### config.mk
export PLATFORM = ihp-sg13g2
export DESIGN_NAME = ray_dispatch_array_flat
export DESIGN_NICKNAME = d
export VERILOG_FILES = /design/src/rtl/ray_dispatch_array_if.sv /design/src/rtl/ray_dispatch_array.sv /design/src/flat_wrapper.sv
export SDC_FILE = /design/constraint.sdc
export NUM_CORES = 1
export LEC_CHECK = 0
export BUFFER_PORTS_ARGS = -buffer_cell sg13g2_buf_2
export CAP_MARGIN = 40
export CORE_MARGIN = 17
export CORE_UTILIZATION = 62
export DETAILED_ROUTE_END_ITERATION = 12
export GPL_TIMING_DRIVEN = 0
export PLACE_DENSITY = 0.84
export RECOVER_POWER = 25
export SKIP_LAST_GASP = 1
export SLEW_MARGIN = 20
export SYNTH_ARGS = -nofsm -noshare
export SYNTH_HDL_FRONTEND = slang
export SYNTH_SLANG_ARGS = --single-unit
### constraint.sdc
create_clock -name clock -period 2.15 [get_ports clock]
set_input_delay 0.215 -clock clock [delete_from_list [all_inputs] [get_ports clock]]
set_output_delay 0.215 -clock clock [all_outputs]
set_load 0.01 [all_outputs]
### src/rtl/ray_dispatch_array_if.sv
// Upstream job and downstream ray-unit signal bundle for ray_dispatch_array.
// master = job source / unit array side, slave = dispatcher side.
interface ray_dispatch_array_if #(
  parameter int unsigned POSITION_WIDTH = 16,
  parameter int unsigned ADDRESS_WIDTH  = 32,
  parameter int unsigned NUM_UNITS      = 4
);
  logic                          flush;
  logic                          start;
  logic                          ready;
  logic                          busy;
  logic [3*POSITION_WIDTH-1:0]   rayQ;
  logic [3*POSITION_WIDTH-1:0]   rayV;
  logic [ADDRESS_WIDTH-1:0]      pixelAddress;
  logic [NUM_UNITS-1:0]          unitStart;
  logic [NUM_UNITS-1:0]          unitReady;
  logic [NUM_UNITS-1:0]          unitBusy;
  logic [3*POSITION_WIDTH-1:0]   unitRayQ;
  logic [3*POSITION_WIDTH-1:0]   unitRayV;
  logic [ADDRESS_WIDTH-1:0]      unitPixelAddress;

  modport master (
    output flush, start, rayQ, rayV, pixelAddress, unitReady, unitBusy,
    input  ready, busy, unitStart, unitRayQ, unitRayV, unitPixelAddress
  );

  modport slave (
    input  flush, start, rayQ, rayV, pixelAddress, unitReady, unitBusy,
    output ready, busy, unitStart, unitRayQ, unitRayV, unitPixelAddress
  );
endinterface

### src/rtl/ray_dispatch_array.sv
// Ray job FIFO with round-robin dispatch to NUM_UNITS ray units.
// Define RAY_DISPATCH_STATS_EN to add the dispatchCount/stallCount statistics ports.
module ray_dispatch_array #(
  parameter int unsigned POSITION_WIDTH = 16,
  parameter int unsigned ADDRESS_WIDTH  = 32,
  parameter int unsigned NUM_UNITS      = 4,
  parameter int unsigned FIFO_DEPTH     = 4
) (
  input  logic                 clock,
  input  logic                 reset,
  ray_dispatch_array_if.slave  bus
`ifdef RAY_DISPATCH_STATS_EN
  ,
  output logic [31:0]          dispatchCount,
  output logic [31:0]          stallCount
`endif
);

  localparam int unsigned PTR_W = $clog2(FIFO_DEPTH);
  localparam int unsigned OCC_W = PTR_W + 1;
  localparam int unsigned RR_W  = $clog2(NUM_UNITS);

  typedef struct packed {
    logic [3*POSITION_WIDTH-1:0] ray_q;
    logic [3*POSITION_WIDTH-1:0] ray_v;
    logic [ADDRESS_WIDTH-1:0]    pixel_address;
  } job_t;

  job_t               mem_q [FIFO_DEPTH];
  job_t               mem_d [FIFO_DEPTH];
  job_t               head_c;
  logic [PTR_W-1:0]   wr_ptr_q, wr_ptr_d;
  logic [PTR_W-1:0]   rd_ptr_q, rd_ptr_d;
  logic [OCC_W-1:0]   occ_q, occ_d;
  logic [RR_W-1:0]    rr_ptr_q, rr_ptr_d;

  logic               ready_c;
  logic               push_c;
  logic               dispatch_c;
  logic               grant_found_c;
  logic [RR_W-1:0]    grant_idx_c;
  logic [RR_W:0]      search_idx_c;
  logic [NUM_UNITS-1:0] unit_start_c;

  assign ready_c = (occ_q < OCC_W'(FIFO_DEPTH)) && !bus.flush;
  assign push_c  = bus.start && ready_c;

  // First ready unit at or above rr_ptr_q, wrapping past the top index.
  always_comb begin
    grant_found_c = 1'b0;
    grant_idx_c   = '0;
    search_idx_c  = '0;
    for (int unsigned k = 0; k < NUM_UNITS; k++) begin
      search_idx_c = {1'b0, rr_ptr_q} + (RR_W+1)'(k);
      if (search_idx_c >= (RR_W+1)'(NUM_UNITS)) begin
        search_idx_c = search_idx_c - (RR_W+1)'(NUM_UNITS);
      end
      if (!grant_found_c && bus.unitReady[search_idx_c[RR_W-1:0]]) begin
        grant_found_c = 1'b1;
        grant_idx_c   = search_idx_c[RR_W-1:0];
      end
    end
  end

  assign dispatch_c = (occ_q != '0) && !bus.flush && grant_found_c;

  always_comb begin
    unit_start_c = '0;
    if (dispatch_c) begin
      unit_start_c[grant_idx_c] = 1'b1;
    end
  end

  assign head_c               = mem_q[rd_ptr_q];
  assign bus.ready            = ready_c;
  assign bus.busy             = (occ_q != '0) || (|bus.unitBusy);
  assign bus.unitStart        = unit_start_c;
  assign bus.unitRayQ         = head_c.ray_q;
  assign bus.unitRayV         = head_c.ray_v;
  assign bus.unitPixelAddress = head_c.pixel_address;

  // Flush wins over push/pop; pointers wrap naturally at power-of-two depth.
  always_comb begin
    mem_d    = mem_q;
    wr_ptr_d = wr_ptr_q;
    rd_ptr_d = rd_ptr_q;
    occ_d    = occ_q;
    rr_ptr_d = rr_ptr_q;
    if (bus.flush) begin
      wr_ptr_d = '0;
      rd_ptr_d = '0;
      occ_d    = '0;
    end else begin
      if (push_c) begin
        mem_d[wr_ptr_q] = '{ray_q: bus.rayQ, ray_v: bus.rayV, pixel_address: bus.pixelAddress};
        wr_ptr_d        = wr_ptr_q + PTR_W'(1);
      end
      if (dispatch_c) begin
        rd_ptr_d = rd_ptr_q + PTR_W'(1);
        rr_ptr_d = (grant_idx_c == RR_W'(NUM_UNITS - 1)) ? '0 : grant_idx_c + RR_W'(1);
      end
      if (push_c && !dispatch_c) begin
        occ_d = occ_q + OCC_W'(1);
      end else if (!push_c && dispatch_c) begin
        occ_d = occ_q - OCC_W'(1);
      end
    end
  end

  always_ff @(posedge clock or negedge reset) begin
    if (!reset) begin
      wr_ptr_q <= '0;
      rd_ptr_q <= '0;
      occ_q    <= '0;
      rr_ptr_q <= '0;
    end else begin
      wr_ptr_q <= wr_ptr_d;
      rd_ptr_q <= rd_ptr_d;
      occ_q    <= occ_d;
      rr_ptr_q <= rr_ptr_d;
    end
  end

  // Job storage needs no reset: occupancy gates every read.
  always_ff @(posedge clock) begin
    mem_q <= mem_d;
  end

`ifdef RAY_DISPATCH_STATS_EN
  logic [31:0] dispatch_cnt_q, dispatch_cnt_d;
  logic [31:0] stall_cnt_q, stall_cnt_d;

  always_comb begin
    dispatch_cnt_d = dispatch_cnt_q;
    stall_cnt_d    = stall_cnt_q;
    if (dispatch_c && (dispatch_cnt_q != '1)) begin
      dispatch_cnt_d = dispatch_cnt_q + 32'd1;
    end
    if ((occ_q != '0) && !(|bus.unitReady) && (stall_cnt_q != '1)) begin
      stall_cnt_d = stall_cnt_q + 32'd1;
    end
  end

  always_ff @(posedge clock or negedge reset) begin
    if (!reset) begin
      dispatch_cnt_q <= '0;
      stall_cnt_q    <= '0;
    end else begin
      dispatch_cnt_q <= dispatch_cnt_d;
      stall_cnt_q    <= stall_cnt_d;
    end
  end

  assign dispatchCount = dispatch_cnt_q;
  assign stallCount    = stall_cnt_q;
`endif

endmodule

### src/flat_wrapper.sv
// flat-port wrapper written by rule: the top's interface ports become plain ports
module ray_dispatch_array_flat 
#(
  parameter int unsigned POSITION_WIDTH = 16,
  parameter int unsigned ADDRESS_WIDTH  = 32,
  parameter int unsigned NUM_UNITS      = 4,
  parameter int unsigned FIFO_DEPTH     = 4
)
  (clock, reset, bus_flush, bus_start, bus_rayQ, bus_rayV, bus_pixelAddress, bus_unitReady, bus_unitBusy, bus_ready, bus_busy, bus_unitStart, bus_unitRayQ, bus_unitRayV, bus_unitPixelAddress);
  ray_dispatch_array_if #(.POSITION_WIDTH(POSITION_WIDTH), .ADDRESS_WIDTH(ADDRESS_WIDTH), .NUM_UNITS(NUM_UNITS)) bus_i ();
  input  logic clock;
  input  logic reset;
  input wire logic [$bits(bus_i.flush)-1:0] bus_flush;
  input wire logic [$bits(bus_i.start)-1:0] bus_start;
  input wire logic [$bits(bus_i.rayQ)-1:0] bus_rayQ;
  input wire logic [$bits(bus_i.rayV)-1:0] bus_rayV;
  input wire logic [$bits(bus_i.pixelAddress)-1:0] bus_pixelAddress;
  input wire logic [$bits(bus_i.unitReady)-1:0] bus_unitReady;
  input wire logic [$bits(bus_i.unitBusy)-1:0] bus_unitBusy;
  output wire logic [$bits(bus_i.ready)-1:0] bus_ready;
  output wire logic [$bits(bus_i.busy)-1:0] bus_busy;
  output wire logic [$bits(bus_i.unitStart)-1:0] bus_unitStart;
  output wire logic [$bits(bus_i.unitRayQ)-1:0] bus_unitRayQ;
  output wire logic [$bits(bus_i.unitRayV)-1:0] bus_unitRayV;
  output wire logic [$bits(bus_i.unitPixelAddress)-1:0] bus_unitPixelAddress;
  assign bus_i.flush = bus_flush;
  assign bus_i.start = bus_start;
  assign bus_i.rayQ = bus_rayQ;
  assign bus_i.rayV = bus_rayV;
  assign bus_i.pixelAddress = bus_pixelAddress;
  assign bus_i.unitReady = bus_unitReady;
  assign bus_i.unitBusy = bus_unitBusy;
  assign bus_ready = bus_i.ready;
  assign bus_busy = bus_i.busy;
  assign bus_unitStart = bus_i.unitStart;
  assign bus_unitRayQ = bus_i.unitRayQ;
  assign bus_unitRayV = bus_i.unitRayV;
  assign bus_unitPixelAddress = bus_i.unitPixelAddress;
  ray_dispatch_array #(.POSITION_WIDTH(POSITION_WIDTH), .ADDRESS_WIDTH(ADDRESS_WIDTH), .NUM_UNITS(NUM_UNITS), .FIFO_DEPTH(FIFO_DEPTH)) u_core (.clock(clock), .reset(reset), .bus(bus_i));
endmodule
==> flow_summary.ini, run 1 <==
[yosys]
yosys_warnings = 1
synth.yosys.seq_area_share = 0.603
ys_ff_latch = 521
yosysUniqueCellTypes = 29
syn_avg_cell_area_um2 = 31.7
synth_area_um2 = 42300
synthCells = 1336

[layout]
fillers = 2036
ff_latch_area_um2 = 25500
drive_gt1_frac = 0.175
area_delta_synth_final_pct = 29.2
diodes = 0
multi_input_area_um2 = 14800
fin_util = 0.817
nNetsFinal = 2545

[flow_run]
maxCapViolCount = 0

[timing]
fin_worst_skew_ns = 0.00613
layout_min_cycle_time_ns = 2.03
worst_pin_slew_ns = 0.486
final_hold_viol_count = 0
fin_crit_sh = 0.943
drv_fanout = 1
tns_ns = 0
clock.fmax_mhz = 493
maxSlewViolCount = 0
finalSetupViolCount = 0
max_slew_margin = 0.806
rsz0062_at_grt = no

[route]
wl_metal2_um = 45600
drtPass1Iterations = 5
vias_per_cell = 5.83
top_layer = Metal5
drcViolationCount = 0
route.metal3.wl_um = 34700
wl_metal4_um = 1590
vias = 14100
first_iter_violations = 615
wl_um = 82000
avgRoutedWirePerCell_um = 33.9
antenna_left = 0

[setup_path]
path_max_fanout = 8
critPathKind = register to output pin
crit_chain = buf_2 -> buf_2 -> buf_2 -> buf_2 -> mux4_1 -> buf_2
cp.required_ns = 1.93
r2r_slack_ns = 0.14
reg2reg_to = u_core.mem_q[276]$_DFFE_PP_
slowest_stage = mux4_1
cp-start-kind = register
reg2regPathDepth = 11
endpoint_kind = output pin
crit_arrival_ns = 1.81
cp_slowest_stage_delay_ns = 0.35
r2r-start = u_core.occ_q[2]$_DFFE_PN0P_
path_common_cell = buf_2
crit_path_start = u_core.rd_ptr_q[0]$_DFFE_PN0P_

[clocking]
cts_setup_buffers = 0
cts-root-buf = buf_8
clockBufferDepth = 3
clk_latency_ns = 0.41
path_clk_slew_ns = 0.03
cts_sinks = 521
cts_made_buffers = 83
cts_tree = done
htreeDepth = 4

[grt]
overflow = 0
grt_max_degree = 17
grt_usage = 0.121
grt_pass1_wl_um = 124000
grt_pass1_vias = 15800
antenna_found_initial = 0

[die]
tap_cells = 0
initial_core_util = 0.632
fp.coreArea_um2 = 67000
dieArea_um2 = 87200
ioPinCount = 274
fp.dieH_um = 295
die-width_um = 295
num_rows = 68

[place]
dp_hpwl_um = 58900
port_buffers = 270
gp_congestion = 0.547

[outcome]
violations = max-fanout violations
status = complete, but fails checks

[power_and_ir_drop]
leakage_nw = 1290
p_per_area_nw_per_um2 = 576
ir_drop_mv = 8.92

[worst_hold_path]
whs_path_depth = 2
min_from = bus_rayQ[37]
holdCritPathClass = input port to register
min_to = u_core.mem_q[245]$_DFFE_PP_
[worst max-delay path: cells and delay by family, from the launching register on]
family	cells	cell delay (ns)
buffers and inverters	5	0.88
muxes	1	0.35
DFF	1	0.17
[cell families (layout without fill, tap and decap cells)]
family	Yosys count	in the layout	synth area share
AO/OA/AOI/OAI	17	17	0.00403
AND/OR/NAND/NOR	42	42	0.00977
multiplexers	641	641	0.335
XOR/XNOR	6	6	0.00206
flip-flops	521	521	0.603
other	1	512	0.000171
buffers and inverters	108	680	0.0461
[power by group]
group,switching (mW),internal (mW)
Sequential,0.952,16.6
Combinational,1.61,2.71
Clock,3.04,6.58
Total,5.60,25.9
[how the worst max path moves through the flow]
stage                                   to  slack, ns
6_report           bus_unitPixelAddress[8]       0.12
5_1_grt            bus_unitPixelAddress[8]       0.02
4_1_cts                   bus_unitRayV[29]      0.003
3_5_place_dp   u_core.mem_q[140]$_DFFE_PP_       0.18
3_3_place_gp              bus_unitRayV[38]       0.65
2_1_floorplan    u_core.mem_q[0]$_DFFE_PP_       1.04
[flip-flops by register name, indices dropped and copies added, names as in the netlist]
| register | flops |
|---|---|
| u_core.occ_q | 3 |
| u_core.mem_q | 512 |
| u_core.wr_ptr_q | 2 |
| u_core.rr_ptr_q | 2 |
| u_core.rd_ptr_q | 2 |
[layer usage]
metal   track usage  up-vias
Metal5            0        -
Metal4      0.00258        3
Metal3        0.186      218
Metal2        0.310     6680
Metal1            -     7207
[area by class of cell]
type                    instances  share of cell area
repair buffers                473              0.0918
clock buffers                  98              0.0808
inverters                       5            0.000497
flip-flops and latches        521               0.466
multi-input cells             706               0.271
plain buffers                 103              0.0213
tie cells                     512              0.0679
clock inverters                 1           0.0000995
[Yosys cell counts]
| cell | n | area share |
|---|---|---|
| xnor2_1 | 4 | 0.0014 |
| a22oi_1 | 1 | 0.00026 |
| nor4_2 | 3 | 0.0015 |
| nand2b_1 | 5 | 0.0011 |
| nor3_2 | 1 | 0.00039 |
| o21ai_1 | 9 | 0.0019 |
| inv_1 | 5 | 0.00064 |
| nand3b_1 | 2 | 0.00060 |
| buf_4 | 15 | 0.0051 |
| a21oi_1 | 4 | 0.00086 |
| nand3_1 | 5 | 0.0011 |
| mux4_1 | 128 | 0.12 |
| buf_2 | 27 | 0.0058 |
| or4_1 | 1 | 0.00034 |
| nand2_1 | 3 | 0.00051 |
| a21o_1 | 1 | 0.00030 |
| buf_1 | 12 | 0.0021 |
| buf_8 | 39 | 0.022 |
| and3_1 | 1 | 0.00030 |
| mux2_1 | 513 | 0.22 |
| nor4_1 | 2 | 0.00051 |
| dfrbpq_1 | 521 | 0.60 |
| nor3_1 | 1 | 0.00021 |
| xor2_1 | 2 | 0.00069 |
| nor2_1 | 15 | 0.0026 |
| tiehi | 1 | 0.00017 |
| buf_16 | 10 | 0.011 |
| nor2b_1 | 3 | 0.00064 |
| a221oi_1 | 2 | 0.00069 |
[stage by stage]
stage	power [mW]	hold slack, ns	area (um^2)	setup slack, ns	cells
after global placement	21.5	0.308	48500	0.653	2117
after floorplan	20.2	0.299	46000	1.04	1847
after CTS	31.6	0.0000586	55400	0.00304	2412
final	31.5	0.0327	54700	0.122	2419
after global routing	32.4	0.000455	54700	0.0174	2419
after detailed placement	21.8	0.309	49100	0.178	2200
[cells in the final DEF (no fill, tap or decap)]
| master | n |
|---|---|
| xor2_1 | 2 |
| nor4_2 | 2 |
| o21ai_1 | 9 |
| mux4_1 | 128 |
| tiehi | 512 |
| a221oi_1 | 2 |
| and3_1 | 1 |
| a21oi_1 | 4 |
| mux2_1 | 513 |
| a22oi_1 | 1 |
| nand3_1 | 5 |
| nor2b_1 | 3 |
| dlygate4sd3_1 | 120 |
| nand2b_1 | 5 |
| dfrbpq_1 | 521 |
| buf_16 | 99 |
| buf_8 | 16 |
| buf_2 | 299 |
| buf_1 | 133 |
| nand2_1 | 3 |
| a21o_1 | 1 |
| xnor2_1 | 4 |
| nor2_1 | 15 |
| nor3_1 | 2 |
| or4_1 | 1 |
| inv_1 | 6 |
| nand3b_1 | 2 |
| nor4_1 | 3 |
| buf_4 | 7 |
[repair_timing]
| item | in CTS | in global routing |
|---|---|---|
| hold buffers | 113 | 7 |
| hold endpoints to repair | 336 | 16 |
| endpoints found under the setup margin | 32 | 21 |
| resized for setup | 8 | 3 |
No activity file was read; power rests on OpenSTA's default activity.
==> run 2, diff against run 1 <==
GPL_TIMING_DRIVEN = default   (was 0)
==> flow_summary.ini, run 2 (same netlist as run 1, synthesis figures left out) <==
[setup_path]
cp_slowest_stage_delay_ns = 0.37
crit_arrival_ns = 1.75
path_max_fanout = 8
cp.required_ns = 1.93
slowest_stage = dfrbpq_1
endpoint_kind = output pin
crit_chain = buf_1 -> buf_1 -> mux4_1 -> buf_2
path_common_cell = buf_1
critPathKind = register to output pin
cp-start-kind = register

[layout]
layout_common_cells = dfrbpq_1, mux2_1, tiehi
largest_register = u_core.mem_q
nNetsFinal = 2502
area_delta_synth_final_pct = 27.3
diodes = 0
layout_commonest_cell = dfrbpq_1
top_regs = u_core.mem_q (512), u_core.occ_q (3)
drive_gt1_frac = 0.166
fillers = 2145
final_cells = 2376
largest_reg_flops = 512

[timing]
final_hold_viol_count = 0
worst_pin_slew_ns = 0.666
maxSlewViolCount = 0
clock.fmax_mhz = 510
tns_ns = 0
layout_min_cycle_time_ns = 1.96
fin_crit_sh = 0.913
drv_fanout = 1
finalSetupViolCount = 0
max_slew_margin = 0.734
rsz0062_at_grt = no
fin_worst_skew_ns = 0.00864

[place]
dp_hpwl_um = 54700
port_buffers = 273
dp_cells = 2174
gp_congestion = 0.540

[clocking]
cts_made_buffers = 83
postCtsHoldBufs = 93
htreeDepth = 4
cts_sinks = 521
clk_latency_ns = 0.41
cts_resized = 0
clockBufferDepth = 3
cts_setup_buffers = 0
cts-root-buf = buf_8
cts_tree = done
path_clk_slew_ns = 0.02

[route]
vias_per_cell = 5.81
first_iter_violations = 554
wl_um = 77200
drtPass1Iterations = 4
antenna_left = 0
avgRoutedWirePerCell_um = 32.5
drcViolationCount = 0
vias = 13800

[grt]
grt_busiest_layer = Metal2
overflow = 0
antenna_found_initial = 0
grt_use_metal4 = 0.000680
use_metal3 = 0.172
grt_max_degree = 17
grt_usage = 0.113
grt_use_metal2 = 0.294
grt_pass1_wl_um = 118000
grt_pass1_vias = 15500

[die]
ioPinCount = 274
tap_cells = 0
fp.coreArea_um2 = 67000
fp.dieH_um = 295
num_rows = 68
die-width_um = 295
dieArea_um2 = 87200
initial_core_util = 0.632

[outcome]
violations = max-fanout violations
status = complete, but fails checks

[power_and_ir_drop]
p_per_area_nw_per_um2 = 584
leakage_nw = 1310
ir_drop_mv = 6.36

[flow_run]
maxCapViolCount = 0

[worst_hold_path]
holdCritPathClass = input port to register
run 2: worst max-delay path: cells and delay by family, from the launching register on:
family / cells / cell delay (ns)
muxes: 1 / 0.24
DFF: 1 / 0.37
buffers and inverters: 3 / 0.73
run 2: layout make-up:
cell class                 instances  area [um^2]  share of cell area
clock buffer                      98         4420              0.0821
sequential                       521        25500               0.474
clock inverter                     1         5.44            0.000101
inverter                           5         27.2            0.000505
multi-input combinational        706        14800               0.275
timing repair buffer             533         5390              0.0999
tie                              512         3720              0.0689
run 2: power by group:
part,internal (mW),switching [mW]
Sequential,16.6,1.01
Combinational,2.66,1.55
Clock,6.58,3.03
run 2: per-stage QoR:
stage / worst slack (ns) / power (mW) / hold slack (ns) / util / area [um^2]
after detailed placement: 0.424 / 21.7 / 0.309 / 0.715 / 47900
after global placement: 0.477 / 21.5 / 0.308 / 0.715 / 47900
after CTS: 0.131 / 31.5 / 0.000222 / 0.804 / 53900
final: 0.188 / 31.5 / 0.0363 / 0.804 / 53900
after floorplan: 1.04 / 20.2 / 0.299 / - / 46000
after global routing: 0.0517 / 32.4 / 0.00121 / 0.804 / 53900
run 2: per-layer routing:
metal	part of all wire	wire, um	vias up
Metal1	-	-	7123
Metal5	0	0	-
Metal3	0.42	32300	147
Metal4	0.013	998	0
Metal2	0.57	43900	6534
run 2: worst paths after layout:
path | startpoint | to | slack, ns | depth (start not counted)
worst max-delay path | u_core.rd_ptr_q[1]$_DFFE_PN0P_ | bus_unitRayQ[3] | 0.19 | 4
worst min-delay path | bus_rayV[36] | u_core.mem_q[68]$_DFFE_PP_ | 0.04 | 2
worst max register to register | u_core.occ_q[2]$_DFFE_PN0P_ | u_core.mem_q[312]$_DFFE_PP_ | 0.30 | 5
worst min register to register | u_core.mem_q[116]$_DFFE_PP_ | u_core.mem_q[116]$_DFFE_PP_ | 0.31 | 1
max in group asynchronous | reset | u_core.wr_ptr_q[0]$_DFFE_PN0P_ | 1.47 | 3
min in group asynchronous | reset | u_core.rr_ptr_q[1]$_DFFE_PN0P_ | 0.35 | 2
==> run 3, diff against run 2 <==
--- a/config.mk
+++ b/config.mk
@@ -12,3 +12,3 @@
 export DETAILED_ROUTE_END_ITERATION = 12
-export PLACE_DENSITY = 0.84
+export PLACE_DENSITY_LB_ADDON = 0.05
 export RECOVER_POWER = 25
==> constraint.sdc (replaced) <==
create_clock -name clock -period 2.15 [get_ports clock]
set_input_delay 0.3225 -clock clock [delete_from_list [all_inputs] [get_ports clock]]
set_output_delay 0.3225 -clock clock [all_outputs]
set_load 0.01 [all_outputs]
==> flow_summary.ini, run 3 (same netlist as run 1, synthesis figures left out) <==
[outcome]
status = complete, but fails checks
violations = max-fanout violations

[timing]
drv_fanout = 1
setup_slack_ns = 0.194
worst_pin_slew_ns = 0.530
rsz0062_at_grt = no
clock.fmax_mhz = 511
fin_crit_sh = 0.910
final_hold_viol_count = 0
tns_ns = 0
maxSlewViolCount = 0
finalSetupViolCount = 0
fin_worst_skew_ns = 0.00706
max_slew_margin = 0.789
layout_min_cycle_time_ns = 1.96

[grt]
antenna_found_initial = 0
grt_pass1_vias = 14800
grt_pass1_wl_um = 111000
grt_usage = 0.107
overflow = 0
grt_max_degree = 17

[clocking]
cts_setup_buffers = 0
path_clk_slew_ns = 0.02
cts_sinks = 521
cts-root-buf = buf_8
cts_made_buffers = 83
htreeDepth = 4
postCtsHoldBufs = 0
cts_tree = done
cts_resized = 0
clockBufferDepth = 3
clk_latency_ns = 0.41

[die]
ioPinCount = 274
dieArea_um2 = 87200
initial_core_util = 0.632
die-width_um = 295
num_rows = 68
tap_cells = 0
fp.dieH_um = 295
fp.coreArea_um2 = 67000

[layout]
layout_commonest_cell = dfrbpq_1
diodes = 0
ff_latch_area_um2 = 25500
fin_util = 0.781
top_regs = u_core.mem_q (512), u_core.occ_q (3)
multi_input_area_um2 = 14800
nNetsFinal = 2399
layout_common_cells = dfrbpq_1, mux2_1, tiehi
largest_reg_flops = 512
area_delta_synth_final_pct = 23.6
fillers = 2353
drive_gt1_frac = 0.180
largest_register = u_core.mem_q

[setup_path]
reg2regPathDepth = 6
crit_path_start = u_core.rd_ptr_q[0]$_DFFE_PN0P_
cp-start-kind = register
endpoint_kind = output pin
critPathKind = register to output pin
r2r-start = u_core.occ_q[2]$_DFFE_PN0P_
path_max_fanout = 8
crit_arrival_ns = 1.63
cp.required_ns = 1.83

[route]
wl_um = 72000
route.metal3.wl_um = 31700
first_iter_violations = 439
antenna_left = 0
drtPass1Iterations = 4
wl_metal2_um = 39800
drcViolationCount = 0
vias = 13000
wl_metal4_um = 575
avgRoutedWirePerCell_um = 31.7
vias_per_cell = 5.71
top_layer = Metal4

[place]
dp_hpwl_um = 54200
gp_congestion = 0.548
post-place-ws_ns = 0.441
port_buffers = 273

[power_and_ir_drop]
ir_drop_mv = 7.75
p_per_area_nw_per_um2 = 597
power_mw = 31.2
leakage_nw = 1360

[worst_hold_path]
holdCritPathClass = input port to asynchronous set/reset pin

[flow_run]
maxCapViolCount = 0
run 3: final timing paths:
path / endpoint / slack [ns]
min in group clock: u_core.wr_ptr_q[1]$_DFFE_PN0P_ / 0.11
max in group asynchronous: u_core.occ_q[0]$_DFFE_PN0P_ / 1.75
hold / removal: u_core.rr_ptr_q[1]$_DFFE_PN0P_ / 0.10
setup reg to reg: u_core.mem_q[435]$_DFFE_PP_ / 0.29
hold reg to reg: u_core.mem_q[31]$_DFFE_PP_ / 0.31
setup / recovery: bus_unitRayV[6] / 0.19
run 3: cell type report:
class,count,area share
clock buffer,98,0.0845
clock inverter,1,0.000104
inverter,5,0.000520
multi-input combinational,706,0.283
sequential,521,0.488
tie,512,0.0710
timing repair buffer,430,0.0728
run 3: critical path: stages, from the launching register on:
cell	delay (ns)
dfrbpq_1	0.31
buf_8	0.16
buf_4	0.14
buf_1	0.21
mux4_1	0.31
buf_2	0.10
run 3: where the power goes:
| part | total, mW | internal [mW] | switching [mW] |
|---|---|---|---|
| Clock | 9.59 | 6.58 | 3.01 |
| Combinational | 4.05 | 2.57 | 1.47 |
| Sequential | 17.6 | 16.6 | 0.951 |
run 3: per-stage QoR:
| stage | area, um^2 | hold slack (ns) | cells |
|---|---|---|---|
| global route | 52300 | 0.0534 | 2273 |
| detailed placement | 48100 | 0.309 | 2174 |
| CTS | 52500 | 0.0475 | 2273 |
| finish | 52300 | 0.103 | 2273 |
| global placement | 48100 | 0.308 | 2174 |
| floorplan | 46000 | 0.299 | 1847 |
run 3: layer usage:
layer / vias up / GRT usage
Metal2: 5982 / 0.264
Metal5: - / 0
Metal4: 0 / 0.00151
Metal3: 82 / 0.172
Metal1: 6908 / -
